**src/rtl/pipe_pkg.sv**
```systemverilog
// Shared MIPS32 pipeline types: datapath widths and the packed control bundle.
// An all-zero control bundle is the one and only bubble encoding.
package pipe_pkg;

    localparam int DATA_W = 32;
    localparam int REG_W  = 5;

    typedef struct packed {
        logic       reg_write;
        logic       mem_to_reg;
        logic       mem_write;
        logic       branch;
        logic       alu_src;
        logic       reg_dst;
        logic [3:0] alu_op;
    } ctrl_t;

    localparam int    CTRL_W      = $bits(ctrl_t);
    localparam ctrl_t CTRL_BUBBLE = '0;

endpackage

```
**src/rtl/operand_sel.sv**
```systemverilog
// Decode-stage source operand select: r0 guard, then forward value, then register file.
// Latency: combinational. Backpressure: none, pure datapath mux.
// Flow: stateless; the caller decides whether the result is captured.
module operand_sel #(
    parameter int DATA_W = 32,
    parameter int REG_W  = 5
) (
    input  logic [REG_W-1:0]  idx,
    input  logic              fwd_en,
    input  logic [DATA_W-1:0] fwd_val,
    input  logic [DATA_W-1:0] rf_val,
    output logic [DATA_W-1:0] opnd
);

    // $0 reads as zero even if a stale producer targeted it.
    always_comb begin
        opnd = rf_val;
        if (idx == '0) begin
            opnd = '0;
        end else if (fwd_en) begin
            opnd = fwd_val;
        end
    end

endmodule

```
**src/rtl/id_ex_stage.sv**
```systemverilog
// ID/EX pipeline register with operand select and load-use interlock; ID_EX_STALL_COUNT_EN adds perf_stall_cnt.
// Latency: 1 cycle decode->EX. Backpressure: hold_e freezes EX and raises stall_d; load-use inserts one bubble.
// flush_e outranks hold and load-use: it always loads a bubble and drops stall_d.
module id_ex_stage #(
    parameter int DATA_W = pipe_pkg::DATA_W,
    parameter int REG_W  = pipe_pkg::REG_W,
    parameter int CTRL_W = pipe_pkg::CTRL_W
) (
    input  logic              clk,
    input  logic              rst,
    input  logic              valid_d,
    input  logic              uses_rt_d,
    input  logic [REG_W-1:0]  rs_d,
    input  logic [REG_W-1:0]  rt_d,
    input  logic [REG_W-1:0]  write_reg_d,
    input  logic [CTRL_W-1:0] ctrl_d,
    input  logic [DATA_W-1:0] imm_d,
    input  logic [DATA_W-1:0] rf_a_d,
    input  logic [DATA_W-1:0] rf_b_d,
    input  logic              forward_src_a_enabled,
    input  logic [DATA_W-1:0] forward_src_a,
    input  logic              forward_src_b_enabled,
    input  logic [DATA_W-1:0] forward_src_b,
    input  logic              flush_e,
    input  logic              hold_e,
    output logic              stall_d,
    output logic              valid_e,
    output logic [CTRL_W-1:0] ctrl_e,
    output logic [DATA_W-1:0] src_a_e,
    output logic [DATA_W-1:0] src_b_e,
    output logic [DATA_W-1:0] imm_e,
    output logic [REG_W-1:0]  rs_e,
    output logic [REG_W-1:0]  rt_e,
    output logic [REG_W-1:0]  write_reg_e
`ifdef ID_EX_STALL_COUNT_EN
    ,
    output logic [31:0]       perf_stall_cnt
`endif
);

    import pipe_pkg::*;

    logic [DATA_W-1:0] opa, opb;
    logic              lu;

    logic              valid_e_q, valid_e_d;
    ctrl_t             ctrl_e_q, ctrl_e_d;
    logic [DATA_W-1:0] src_a_e_q, src_a_e_d;
    logic [DATA_W-1:0] src_b_e_q, src_b_e_d;
    logic [DATA_W-1:0] imm_e_q, imm_e_d;
    logic [REG_W-1:0]  rs_e_q, rs_e_d;
    logic [REG_W-1:0]  rt_e_q, rt_e_d;
    logic [REG_W-1:0]  write_reg_e_q, write_reg_e_d;

    operand_sel #(.DATA_W(DATA_W), .REG_W(REG_W)) u_sel_a (
        .idx(rs_d), .fwd_en(forward_src_a_enabled), .fwd_val(forward_src_a),
        .rf_val(rf_a_d), .opnd(opa)
    );

    operand_sel #(.DATA_W(DATA_W), .REG_W(REG_W)) u_sel_b (
        .idx(rt_d), .fwd_en(forward_src_b_enabled), .fwd_val(forward_src_b),
        .rf_val(rf_b_d), .opnd(opb)
    );

    // A load in EX only forwards its address, so a dependent consumer must wait one cycle.
    assign lu = valid_d & valid_e_q & ctrl_e_q.mem_to_reg & (write_reg_e_q != '0) &
                ((write_reg_e_q == rs_d) | (uses_rt_d & (write_reg_e_q == rt_d)));

    assign stall_d = (lu | hold_e) & ~flush_e;

    always_comb begin
        valid_e_d     = valid_e_q;
        ctrl_e_d      = ctrl_e_q;
        src_a_e_d     = src_a_e_q;
        src_b_e_d     = src_b_e_q;
        imm_e_d       = imm_e_q;
        rs_e_d        = rs_e_q;
        rt_e_d        = rt_e_q;
        write_reg_e_d = write_reg_e_q;
        if (flush_e || (!hold_e && lu)) begin
            valid_e_d     = 1'b0;
            ctrl_e_d      = CTRL_BUBBLE;
            src_a_e_d     = '0;
            src_b_e_d     = '0;
            imm_e_d       = '0;
            rs_e_d        = '0;
            rt_e_d        = '0;
            write_reg_e_d = '0;
        end else if (!hold_e) begin
            valid_e_d     = valid_d;
            ctrl_e_d      = valid_d ? ctrl_t'(ctrl_d) : CTRL_BUBBLE;
            src_a_e_d     = opa;
            src_b_e_d     = opb;
            imm_e_d       = imm_d;
            rs_e_d        = rs_d;
            rt_e_d        = rt_d;
            write_reg_e_d = write_reg_d;
        end
    end

    always_ff @(posedge clk or posedge rst) begin
        if (rst) begin
            valid_e_q     <= 1'b0;
            ctrl_e_q      <= CTRL_BUBBLE;
            src_a_e_q     <= '0;
            src_b_e_q     <= '0;
            imm_e_q       <= '0;
            rs_e_q        <= '0;
            rt_e_q        <= '0;
            write_reg_e_q <= '0;
        end else begin
            valid_e_q     <= valid_e_d;
            ctrl_e_q      <= ctrl_e_d;
            src_a_e_q     <= src_a_e_d;
            src_b_e_q     <= src_b_e_d;
            imm_e_q       <= imm_e_d;
            rs_e_q        <= rs_e_d;
            rt_e_q        <= rt_e_d;
            write_reg_e_q <= write_reg_e_d;
        end
    end

    assign valid_e     = valid_e_q;
    assign ctrl_e      = ctrl_e_q;
    assign src_a_e     = src_a_e_q;
    assign src_b_e     = src_b_e_q;
    assign imm_e       = imm_e_q;
    assign rs_e        = rs_e_q;
    assign rt_e        = rt_e_q;
    assign write_reg_e = write_reg_e_q;

`ifdef ID_EX_STALL_COUNT_EN
    logic [31:0] stall_cnt_q, stall_cnt_d;

    // Counts only bubbles actually inserted by the interlock, saturating at all-ones.
    always_comb begin
        stall_cnt_d = stall_cnt_q;
        if (lu && !flush_e && !hold_e && (stall_cnt_q != 32'hFFFF_FFFF)) begin
            stall_cnt_d = stall_cnt_q + 32'd1;
        end
    end

    always_ff @(posedge clk or posedge rst) begin
        if (rst) begin
            stall_cnt_q <= '0;
        end else begin
            stall_cnt_q <= stall_cnt_d;
        end
    end

    assign perf_stall_cnt = stall_cnt_q;
`endif

endmodule

```
**config.mk**
```make
export PLATFORM = asap7
export DESIGN_NAME = id_ex_stage
export DESIGN_NICKNAME = d
export VERILOG_FILES = /design/src/rtl/pipe_pkg.sv /design/src/rtl/operand_sel.sv /design/src/rtl/id_ex_stage.sv
export SDC_FILE = /design/constraint.sdc
export NUM_CORES = 1
export LEC_CHECK = 0
export ABC_AREA = 0
export BUFFER_PORTS_ARGS = -buffer_cell BUFx4_ASAP7_75t_R
export CORE_MARGIN = 1.5
export CORE_UTILIZATION = 40
export CORNER = TC
export CTS_CLUSTER_DIAMETER = 20
export DETAILED_ROUTE_END_ITERATION = 7
export PLACE_DENSITY = 0.66
export SLEW_MARGIN = 40
export SYNTH_ARGS = -nofsm -noshare
export SYNTH_HDL_FRONTEND = slang
export SYNTH_SLANG_ARGS = --single-unit
```
**constraint.sdc**
```tcl
# times in ps, capacitances in fF
create_clock -name clk -period 415 [get_ports clk]
set_clock_uncertainty 5 [all_clocks]
set_input_delay 41.5 -clock clk [delete_from_list [all_inputs] [get_ports clk]]
set_output_delay 41.5 -clock clk [all_outputs]
set_load 1 [all_outputs]
```
# ---- After elaboration in Yosys (flattened, before gate mapping)
# Index checks and enable logic that the tools add are counted.
dict set report classes {
  n_eq_ne 3
  mux 21
  bitwise_logic 9
  n_reduce_logical 6
}
# operator count
set ops {}
lappend ops {{2-to-1 mux 32 bit} 10}
lappend ops {{2-to-1 mux 10 bit} 3}
lappend ops {{2-to-1 mux 5 bit} 6}
lappend ops {{equality test 5 bit} 2}
lappend ops {{zero test 5 bit} 2}
lappend ops {{AND 1 bit} 6}
lappend ops {{nonzero test 5 bit} 1}
lappend ops {{2-to-1 mux 1 bit} 2}
lappend ops {{inequality test 2 x 1 -> 1 bit (second input constant)} 1}
lappend ops {{bitwise OR 1 bit} 2}
lappend ops {{logical AND 1 bit} 1}
lappend ops {{zero test 1 bit} 1}
lappend ops {{logical OR 1 bit} 1}
lappend ops {{inverter 1 bit} 1}
dict set report totals {
  reg_bits 122
  in_bits 193
  output_inout_bits 123
  elab_cells 53
}

# ---- Logic depth before layout (Yosys ltp)
# Gate-level depths: netlist of run 1.
dict set report logic_depth {
  word_depth 7
  mapped_depth 6
  mapped_depth_nobuf 4
}

# ---- Modules after synthesis
# Synthesis of run 1 repeated with hierarchy kept, for this count alone.
dict set report unflattened {
  hier_cells 950
  hier_area_um2 119.017
}
# module instances cells_per_inst area_each_um2 seq_area_each_um2
set by_module_without_submodules {}
lappend by_module_without_submodules {id_ex_stage 1 736 100.121 46.248}
lappend by_module_without_submodules {operand_sel 2 107 9.448 0.000}

# ---- Worst setup path before layout of run 1
# OpenSTA, ideal clock, no wires.
dict set report synth_timing {
  path_type {flip-flop to output port}
  from {register write_reg_e_q[2] (netlist: write_reg_e[2])}
  to {output stall_d}
  arrival_time_ps 245.6
  slack_ps 122.9
  path_stages_with_launch 7
  path_buffers 2
  cell_sequence {DFFASRHQNx1 > AND5x1 > OR4x2 > BUFx6f > BUFx6f > OR2x2 > OAI22x1}
}
dict set report synth_between {
  elab_chain_len 6
}
# element line
set synth_rtl {}
lappend synth_rtl {{from (decl)} id_ex_stage.sv:53} ;# logic [REG_W-1:0] write_reg_e_q, write_reg_e_d;
lappend synth_rtl {{from (signal assigned)} id_ex_stage.sv:119} ;# write_reg_e_q <= write_reg_e_d;
lappend synth_rtl {{equality test 5 bit} id_ex_stage.sv:67} ;# ((write_reg_e_q == rs_d) | (uses_rt_d & (write_reg_e_q == rt_d)));
lappend synth_rtl {{AND 1 bit} id_ex_stage.sv:67}
lappend synth_rtl {{bitwise OR 1 bit} id_ex_stage.sv:67}
lappend synth_rtl {{AND 1 bit *} id_ex_stage.sv:66} ;# assign lu = valid_d & valid_e_q & ctrl_e_q.mem_to_reg & (write_reg_e_q != '0) &
lappend synth_rtl {{bitwise OR 1 bit *} id_ex_stage.sv:69} ;# assign stall_d = (lu | hold_e) & ~flush_e;
lappend synth_rtl {{AND 1 bit *} id_ex_stage.sv:69}
lappend synth_rtl {{to (decl)} id_ex_stage.sv:26} ;# output logic stall_d,
# Mark *: on every way between the ends. The rest lies on a longest branch, timed or not.

# ---- Final worst setup path of run 1
# Ends and elaborated chain as after synthesis.

==> impl_metrics.env, run 1 <==
export IMPL_crit_chain="AND5x1, OR4x2, OR2x2, OAI22x1, BUFx4"
export IMPL_initial_core_util_pct=40.6
export IMPL_rsz0062_at_grt="false"
export IMPL_grt_max_degree=126
export IMPL_place_area_sq_um=161
export IMPL_viasPerCell=7.10
export IMPL_fin_nets=1568
export IMPL_regArea_sq_um=46.2
export IMPL_path_clk_slew_ps=14
export IMPL_r2r_cells=5
export IMPL_ios=316
export IMPL_gp_congestion=0.566
export IMPL_worst_path_largest_cell_delay_ps=80
export IMPL_ys_warn_count=1
export IMPL_finalSetupTns_ps=0
export IMPL_postCtsResizedCells=0
export IMPL_p_leak_nw=135
export IMPL_syn_to_final_growth_pct=35.3
export IMPL_r2r_slack_ps=87
export IMPL_hp_class="in2reg"
export IMPL_grt_pass1_vias=9866
export IMPL_drtAntennaViolNets=0
export IMPL_clockRootBuffer="BUFx4"
export IMPL_vias=10800
export IMPL_hold_depth=3
export IMPL_r2r_start="write_reg_e[2]"
export IMPL_portBuffers=315
export IMPL_grt_total_usage_pct=9.55
export IMPL_worst_ep_required_time_ps=369
export IMPL_setup_violations=0
export IMPL_startpoint_type="register"
export IMPL_seq_area_frac_synth_pct=36.7
export IMPL_fmax_mhz=2640
export IMPL_hold_ws_ps=4.24
export IMPL_drc=0
export IMPL_final_area_sq_um=171
export IMPL_hold_viol=0
export IMPL_row_count=65
export IMPL_clockBufferDepth=2
export IMPL_endpoint_kind="output port"
export IMPL_die_y_um=20.8
export IMPL_dr_pass1_iters=4
export IMPL_hold_path_end="rt_e[0]"
export IMPL_p_per_area_mw_per_mm2=6080
export IMPL_cp_arrival_ps=332
export IMPL_layout_drive_gt1_share_pct=45.1
export IMPL_postSynthCellCount=956
export IMPL_maxCapViolCount=0
export IMPL_min_from="rt_d[0]"
export IMPL_synth_distinct_cells=27
export IMPL_insertion_delay_ps=83
export IMPL_drv_slew=0
export IMPL_die_area_sq_um=431
export IMPL_die_x_um=20.8
export IMPL_grt_first_pass_wirelength_mm=5.31
export IMPL_cp_slowest_cell="DFFASRHQNx1"
export IMPL_instances_no_fill=1517
export IMPL_peakVddDrop_v=0.00237
export IMPL_cp_max_fo=5
export IMPL_htree_levels=4
export IMPL_wl_mm=3.49
export IMPL_multi_input_area_sq_um=65.9
export IMPL_dp_hpwl_mm=2.49
export IMPL_wire_per_inst_um=2.30
export IMPL_ys_ff_latch=122
export IMPL_filler_cell_count=1706
export IMPL_gr_total_overflow=0
export IMPL_design_core_area_sq_um=311
export IMPL_cts_sinks=122
export IMPL_critPathKind="reg2out"
export IMPL_status="completed"
export IMPL_fin_crit_sh_pct=91.2
export IMPL_worst_pin_slew_ps=186
export IMPL_cts_made_buffers=17
export IMPL_r2r_end="src_b_e[29]"
export IMPL_fin_crit_ps=379
export IMPL_slew_headroom_pct=41.8
export IMPL_diodes=0
export IMPL_drtIter0Drc=360
export IMPL_dp_cells=1437
export IMPL_syn_area_sq_um=126
export IMPL_syn_area_per_cell_sq_um=0.132
export IMPL_cts_tree="done"
-- timing repair --
item,4_1_cts,5_1_grt
setup buffers,0,0
hold endpoints to repair,78,3
hold buffers,42,3
-- how the worst max path moves through the flow --
stage	startpoint	slack, ps	depth (start not counted)	end
after global placement	flush_e	96	5	imm_e[23]
after detailed placement	flush_e	93	5	imm_e[29]
after CTS	write_reg_e[2]	34	5	stall_d
after floorplan	rst	41	1	ctrl_e[0]
after global routing	write_reg_e[2]	26	5	stall_d
final	write_reg_e[2]	36	5	stall_d
-- layout by cell type, fill, tap and decap left out, drive strengths merged --
master and count:
BUF 408, TIEHI 122, AO211 64, AND2 114
OAI21 1, OAI22 1, NOR2 2, OR2 1
AND3 139, OR5 3, DFFASRHQN 122, INV 134
OA31 1, OR4 2, AO32 58, AND5 1
AO222 1, AND4 64, AO21 122, XNOR2 7
OA21 20
-- flip-flops by register name, indices dropped and copies added (netlist names) --
register and cells:
ctrl_e 10, imm_e 32, rs_e 5, rt_e 5
src_a_e 32, src_b_e 32, valid_e 1, write_reg_e 5
-- routing by layer --
layer | track usage [%] | wire [um]
M3 | 17.4 | 1550
M2 | 21.0 | 1290
M7 | 0 | 0
M4 | 4.88 | 424
M6 | 0 | 0
M5 | 3.97 | 221
-- kinds of logic (layout without fill, tap and decap cells) --
logic type / Yosys count / count (layout) / synth area share (%)
AO/OA/AOI/OAI: 268 / 268 / 27.9
XOR/XNOR: 7 / 7 / 0.936
buffers and inverters: 232 / 542 / 11.0
flip-flops: 122 / 122 / 36.7
other: 1 / 122 / 0.0347
AND/OR/NAND/NOR: 326 / 326 / 23.5
-- synth_stat cells --
library cell  count  share of area, %
OR2x2             1             0.069
XNOR2x2           3              0.38
XNOR2x1           4              0.55
OA31x2            1              0.17
AO222x2           1              0.14
AO21x1          116               8.0
DFFASRHQNx1     122                37
BUFx3             4              0.28
INVx1           130               4.5
OR4x2             1             0.092
OA21x2           20               1.6
AND3x1          139               9.6
BUFx4f            5              0.46
OAI22x1           1              0.12
AND5x1            1             0.092
AO211x2          64                12
BUFx2            86               5.0
NOR2x1            2              0.14
AND2x2          114               7.9
OAI21x1           1             0.092
AND4x1           64               5.2
OR4x1             1             0.081
AO21x2            6              0.49
BUFx6f            7              0.81
OR5x1             3              0.28
TIEHIx1           1             0.035
AO32x1           58               5.4
-- per-stage QoR --
step	utilization, %	power [mW]	worst slack [ps]
floorplan	-	0.523	41.0
global placement	51.8	0.655	96.1
detailed placement	51.8	0.657	93.5
CTS	54.4	1.04	33.7
global route	54.9	1.07	26.1
finish	54.9	1.04	36.4
-- area by class of cell --
class / instances / area share (%)
clock buffer: 27 / 2.77
clock inverter: 4 / 0.196
inverter: 130 / 3.36
multi-input combinational: 601 / 38.6
sequential: 122 / 27.1
tap: 130 / 2.22
tie: 122 / 3.13
timing repair buffer: 381 / 22.6
-- report_power, final --
| part | switching, mW | internal [mW] | total, mW |
|---|---|---|---|
| clock | 0.144 | 0.232 | 0.376 |
| combinational | 0.150 | 0.199 | 0.349 |
| sequential | 0.0125 | 0.300 | 0.312 |
| total | 0.307 | 0.731 | 1.04 |
-- worst max-delay path: cells and delay by family, from the launching register on --
family / cells / cell delay (ps)
and+or+nand+nor: 3 / 121
buffers and inverters: 1 / 31
DFF: 1 / 80
AOI/OAI and AO/OA: 1 / 15
No activity file was read; power rests on OpenSTA's default activity.
==> run 2: changes to the inputs <==
--- a/config.mk
+++ b/config.mk
@@ -11,7 +11,9 @@
 export CORE_UTILIZATION = 40
 export CORNER = TC
 export CTS_CLUSTER_DIAMETER = 20
+export CTS_CLUSTER_SIZE = 16
 export DETAILED_ROUTE_END_ITERATION = 7
+export MAX_ROUTING_LAYER = M5
 export PLACE_DENSITY = 0.66
 export SLEW_MARGIN = 40
 export SYNTH_ARGS = -nofsm -noshare
==> run 2 against run 1 <==
Fmax up 0.23%. Cell count up 0.13%. Global-route usage is 2.9 points higher. Die area did not move. Power is 1.2% higher. Critical path depth stayed put. Worst hold slack improved by 2.2 ps. Non-clock buffer count grew 1. Utilization is 0.10 points higher. Critical path type unchanged.
==> impl_metrics.env, run 2 (synthesized netlist as in run 1, its figures left out) <==
export IMPL_insertion_delay_ps=84
export IMPL_htree_levels=4
export IMPL_diodes=0
export IMPL_dp_hpwl_mm=2.48
export IMPL_m2_length_mm=1.29
export IMPL_grt_max_degree=126
export IMPL_dp_cells=1436
export IMPL_postCtsResizedCells=0
export IMPL_initial_core_util_pct=40.6
export IMPL_setup_violations=0
export IMPL_wl_m4_um=406
export IMPL_instances_no_fill=1519
export IMPL_die_x_um=20.8
export IMPL_cts_sinks=122
export IMPL_cp_max_fo=5
export IMPL_fin_crit_ps=378
export IMPL_dr_wl_m3_mm=1.58
export IMPL_gr_total_overflow=0
export IMPL_drv_slew=0
export IMPL_wl_mm=3.49
export IMPL_layout_drive_gt1_share_pct=45.1
export IMPL_die_area_sq_um=431
export IMPL_hp_class="in2reg"
export IMPL_maxCapViolCount=0
export IMPL_cp_arrival_ps=331
export IMPL_row_count=65
export IMPL_wire_per_inst_um=2.30
export IMPL_layout_common_cells="316 x BUFx4, 139 x AND3x1, 128 x INVx1"
export IMPL_utilization_pct=55.0
export IMPL_die_y_um=20.8
export IMPL_vias=10800
export IMPL_path_clk_slew_ps=14
export IMPL_p_per_area_mw_per_mm2=6140
export IMPL_critPathKind="reg2out"
export IMPL_clockRootBuffer="BUFx4"
export IMPL_dr_pass1_iters=4
export IMPL_portBuffers=315
export IMPL_gp_congestion=0.620
export IMPL_fin_nets=1569
export IMPL_clockBufferDepth=2
export IMPL_viasPerCell=7.11
export IMPL_grt_total_usage_pct=12.4
export IMPL_status="completed"
export IMPL_peakVddDrop_v=0.00298
export IMPL_drtIter0Drc=246
export IMPL_ios=316
export IMPL_grt_pass1_vias=9885
export IMPL_p_leak_nw=136
export IMPL_cts_tree="done"
export IMPL_worst_pin_slew_ps=183
export IMPL_hold_viol=0
export IMPL_r2r_slack_ps=93
export IMPL_grt_first_pass_wirelength_mm=5.33
export IMPL_post_place_ws_ps=92.6
export IMPL_worst_path_largest_cell_delay_ps=80
export IMPL_worst_ep_required_time_ps=369
export IMPL_fmax_mhz=2650
export IMPL_drc=0
export IMPL_slew_headroom_pct=42.8
export IMPL_fin_ws_ps=37.2
export IMPL_fin_crit_sh_pct=91.0
export IMPL_cp_slowest_cell="DFFASRHQNx1"
export IMPL_syn_to_final_growth_pct=35.6
export IMPL_design_power_total_mw=1.05
export IMPL_rsz0062_at_grt="false"
export IMPL_crit_chain="AND5x1, OR4x2, OR2x2, OAI22x1, BUFx4"
export IMPL_finalSetupTns_ps=0
export IMPL_startpoint_type="register"
export IMPL_cts_made_buffers=17
export IMPL_design_core_area_sq_um=311
export IMPL_endpoint_kind="output port"
export IMPL_layout_commonest_cell="BUFx4"
export IMPL_drtAntennaViolNets=0
## run 2: cell types whose count changed in the layout (fill, tap and decap cells not counted), sizes merged
cell,previous run,this run
INV,134,137
BUF,408,407
## run 2: critical path, delay by kind of cell (launching register included)
kind	cells	cell delay [ps]
AO/OA/AOI/OAI	1	15
AND/OR/NAND/NOR	3	120
flip-flops	1	80
buffers and inverters	1	31
## run 2: through the flow
step	instance area, sq um	hold WS, ps
6_report	171	6.40
5_1_grt	171	0.680
4_1_cts	170	0.0147
3_5_place_dp	161	75.0
3_3_place_gp	161	75.2
2_1_floorplan	131	57.5
## run 2: worst paths after layout
kind / startpoint / to / cells past startpoint
worst min-delay path: rs_d[4] / rs_e[4] / 3
worst min register to register: src_b_e[20] / src_b_e[20] / 3
worst max-delay path: write_reg_e[2] / stall_d / 5
min in group asynchronous: rst / src_b_e[15] / 4
worst max register to register: write_reg_e[2] / src_b_e[20] / 5
max in group asynchronous: rst / src_a_e[5] / 5
## run 2: final cells by class
cell class | count | area (sq um)
timing repair buffer | 382 | 38.7
multi-input combinational | 601 | 65.9
sequential | 122 | 46.2
inverter | 130 | 5.73
tie | 122 | 5.34
clock buffer | 25 | 4.68
tap | 130 | 3.79
fill | 1649 | 140
clock inverter | 7 | 0.627
## run 2: power by group
| part | switching [mW] | total [mW] | leakage (nW) | internal (mW) |
|---|---|---|---|---|
| sequential | 0.0127 | 0.312 | 19.8 | 0.300 |
| clock | 0.152 | 0.390 | 7.61 | 0.237 |
| combinational | 0.149 | 0.348 | 108 | 0.199 |
| total | 0.314 | 1.05 | 136 | 0.736 |
## run 2: what timing repair did
action | 4_1_cts | 5_1_grt
hold buffers | 45 | 3
hold endpoints to repair | 87 | 3
setup buffers | 0 | 0
## run 2: per-layer routing
layer | vias to the layer above | track usage (%) | share of wire [%]
M1 | 4094 | - | -
M5 | 0 | 3.98 | 6.1
M7 | - | - | 0
M6 | 0 | - | 0
M2 | 5796 | 21.3 | 37
M3 | 725 | 17.6 | 45
M4 | 188 | 4.25 | 12
==> run 3: changes to the inputs <==
==> constraint.sdc (replaced) <==
# times in ps, capacitances in fF
create_clock -name clk -period 415 [get_ports clk]
set_clock_uncertainty 5 [all_clocks]
set_input_delay 0 -clock clk [delete_from_list [all_inputs] [get_ports clk]]
set_output_delay 0 -clock clk [all_outputs]
set_load 1 [all_outputs]
==> run 3 against run 2 <==
The flow now finishes with violations (negative hold slack). Via count up 17%. Sequential share of layout area fell by 3.9 points. Power grew 6.6%. Global-route usage up 0.70 points. Cell count grew 27%. Clock power shrank 4%. Flip-flop and latch count stayed put. Utilization grew 9.4 points. Worst hold slack worse by 9.1 ps. Critical endpoint unchanged.
==> impl_metrics.env, run 3 (synthesized netlist as in run 1, its figures left out) <==
export IMPL_wl_mm=3.91
export IMPL_fin_crit_sh_pct=97.9
export IMPL_layout_commonest_cell="BUFx2"
export IMPL_final_area_sq_um=200
export IMPL_p_per_area_mw_per_mm2=5590
export IMPL_p_leak_nw=166
export IMPL_dr_pass1_iters=4
export IMPL_drtIter0Drc=345
export IMPL_endpoint_kind="output port"
export IMPL_initial_core_util_pct=40.6
export IMPL_hp_class="in2async"
export IMPL_insertion_delay_ps=82
export IMPL_clockBufferDepth=2
export IMPL_startpoint_type="register"
export IMPL_fin_nets=1976
export IMPL_crit_chain="BUFx3, AND5x1, OR4x2, BUFx6f, OR2x2, OAI22x1, BUFx4f"
export IMPL_internal_power_mw=0.790
export IMPL_place_area_sq_um=161
export IMPL_violations="negative hold slack"
export IMPL_syn_to_final_growth_pct=58.7
export IMPL_drc=0
export IMPL_drtAntennaViolNets=0
export IMPL_worst_path_largest_cell_delay_ps=74
export IMPL_row_count=65
export IMPL_fin_ws_ps=8.74
export IMPL_critPathKind="reg2out"
export IMPL_layout_common_cells="457 x BUFx2, 315 x BUFx4, 139 x AND3x1"
export IMPL_hold_viol=2
export IMPL_worst_ep_required_time_ps=410
export IMPL_sw_frac_of_total_pct=29.5
export IMPL_grt_first_pass_wirelength_mm=5.70
export IMPL_htree_levels=4
export IMPL_clockRootBuffer="BUFx4"
export IMPL_cp_buffers_inverters=3
export IMPL_cp_max_fo=28
export IMPL_drv_slew=0
export IMPL_fmax_mhz=2460
export IMPL_gp_congestion=0.631
export IMPL_critical_path_top_delay_family="simple AND/OR/NAND/NOR gates"
export IMPL_design_core_area_sq_um=311
export IMPL_clkPwrFrac_pct=33.4
export IMPL_seq_power_share_pct=27.9
export IMPL_cts_made_buffers=17
export IMPL_diodes=0
export IMPL_cp_slowest_cell="DFFASRHQNx1"
export IMPL_cts_tree="done"
export IMPL_setup_violations=0
export IMPL_worst_pin_slew_ps=213
export IMPL_p_comb_share_pct=38.7
export IMPL_vias=12700
export IMPL_hold_ws_ps=-2.70
export IMPL_status="finished with violations"
export IMPL_path_clk_slew_ps=14
export IMPL_grt_max_degree=101
export IMPL_cp_arrival_ps=401
export IMPL_peakVddDrop_v=0.00233
export IMPL_fin_crit_ps=406
export IMPL_post_place_ws_ps=84.2
export IMPL_die_x_um=20.8
export IMPL_gr_total_overflow=0
export IMPL_maxCapViolCount=0
export IMPL_wire_per_inst_um=2.03
export IMPL_grt_pass1_vias=11200
export IMPL_die_y_um=20.8
export IMPL_layout_drive_gt1_share_pct=57.5
export IMPL_grt_total_usage_pct=13.1
export IMPL_dp_hpwl_mm=2.48
export IMPL_slew_headroom_pct=33.5
export IMPL_p_sw_mw=0.330
export IMPL_cts_sinks=122
export IMPL_die_area_sq_um=431
export IMPL_viasPerCell=6.58
export IMPL_portBuffers=315
export IMPL_ios=316
run 3: worst reg2reg max path, delay by kind of cell (launching register included):
kind / cells / stage delay, ps
buf+inv: 3 / 88
compound gates: 2 / 121
flops: 1 / 77
xor+xnor: 1 / 37
simple gates: 1 / 17
run 3: final timing paths:
check                      slack [ps]      startpoint  depth (start not counted)          end
max reg2reg                        52  write_reg_e[1]                          7  src_a_e[26]
max in group asynchronous         326             rst                          6   src_a_e[9]
min                                -3             rst                          6   src_b_e[7]
min reg2reg                        76     src_b_e[23]                          3  src_b_e[23]
min in group clk                    4          hold_e                          4   src_a_e[8]
max                                 9  write_reg_e[0]                          7      stall_d
run 3: timing repair:
item / CTS / global route
setup buffers: 0 / 3
gates resized for setup: 0 / 4
hold endpoints to repair: 156 / 46
setup endpoints to repair: 0 / 1
hold buffers: 296 / 157
run 3: through the flow:
step / power [mW] / cells / hold WS (ps) / setup TNS [ps] / util (%)
floorplan: 0.523 / 1077 / 16.0 / 0 / -
global placement: 0.655 / 1435 / 27.1 / 0 / 51.8
detailed placement: 0.657 / 1435 / 28.3 / 0 / 51.8
CTS: 1.09 / 1761 / -24.0 / 0 / 60.4
global route: 1.16 / 1924 / 1.93 / -0.908 / 64.4
finish: 1.12 / 1924 / -2.70 / 0 / 64.4
run 3: cell type report:
cell class	count	area, sq um
flip-flops and latches	122	46.2
well taps	130	3.79
inverters	130	5.74
tie cells	122	5.34
clock buffers	26	4.65
multi-input cells	602	66.0
clock inverters	4	0.350
repair buffers	788	68.0
fillers	1575	111
run 3: metal layers:
metal | track usage [%] | vias up | share of wire [%] | routed length (um)
M5 | 3.93 | 0 | 5.4 | 211
M2 | 22.3 | 6646 | 35 | 1380
M6 | - | 0 | 0 | 0
M1 | - | 4910 | - | -
M3 | 19.8 | 890 | 48 | 1890
M4 | 3.43 | 211 | 11 | 429
M7 | - | - | 0 | 0
run 3: power by group through the flow:
| stage | sequential, mW | combinational [mW] | clock (mW) |
|---|---|---|---|
| floorplan | 0.317 | 0.206 | 0 |
| global placement | 0.317 | 0.337 | 0 |
| detailed placement | 0.318 | 0.339 | 0 |
| CTS | 0.313 | 0.396 | 0.378 |
| global route | 0.314 | 0.452 | 0.390 |
| finish | 0.313 | 0.433 | 0.374 |
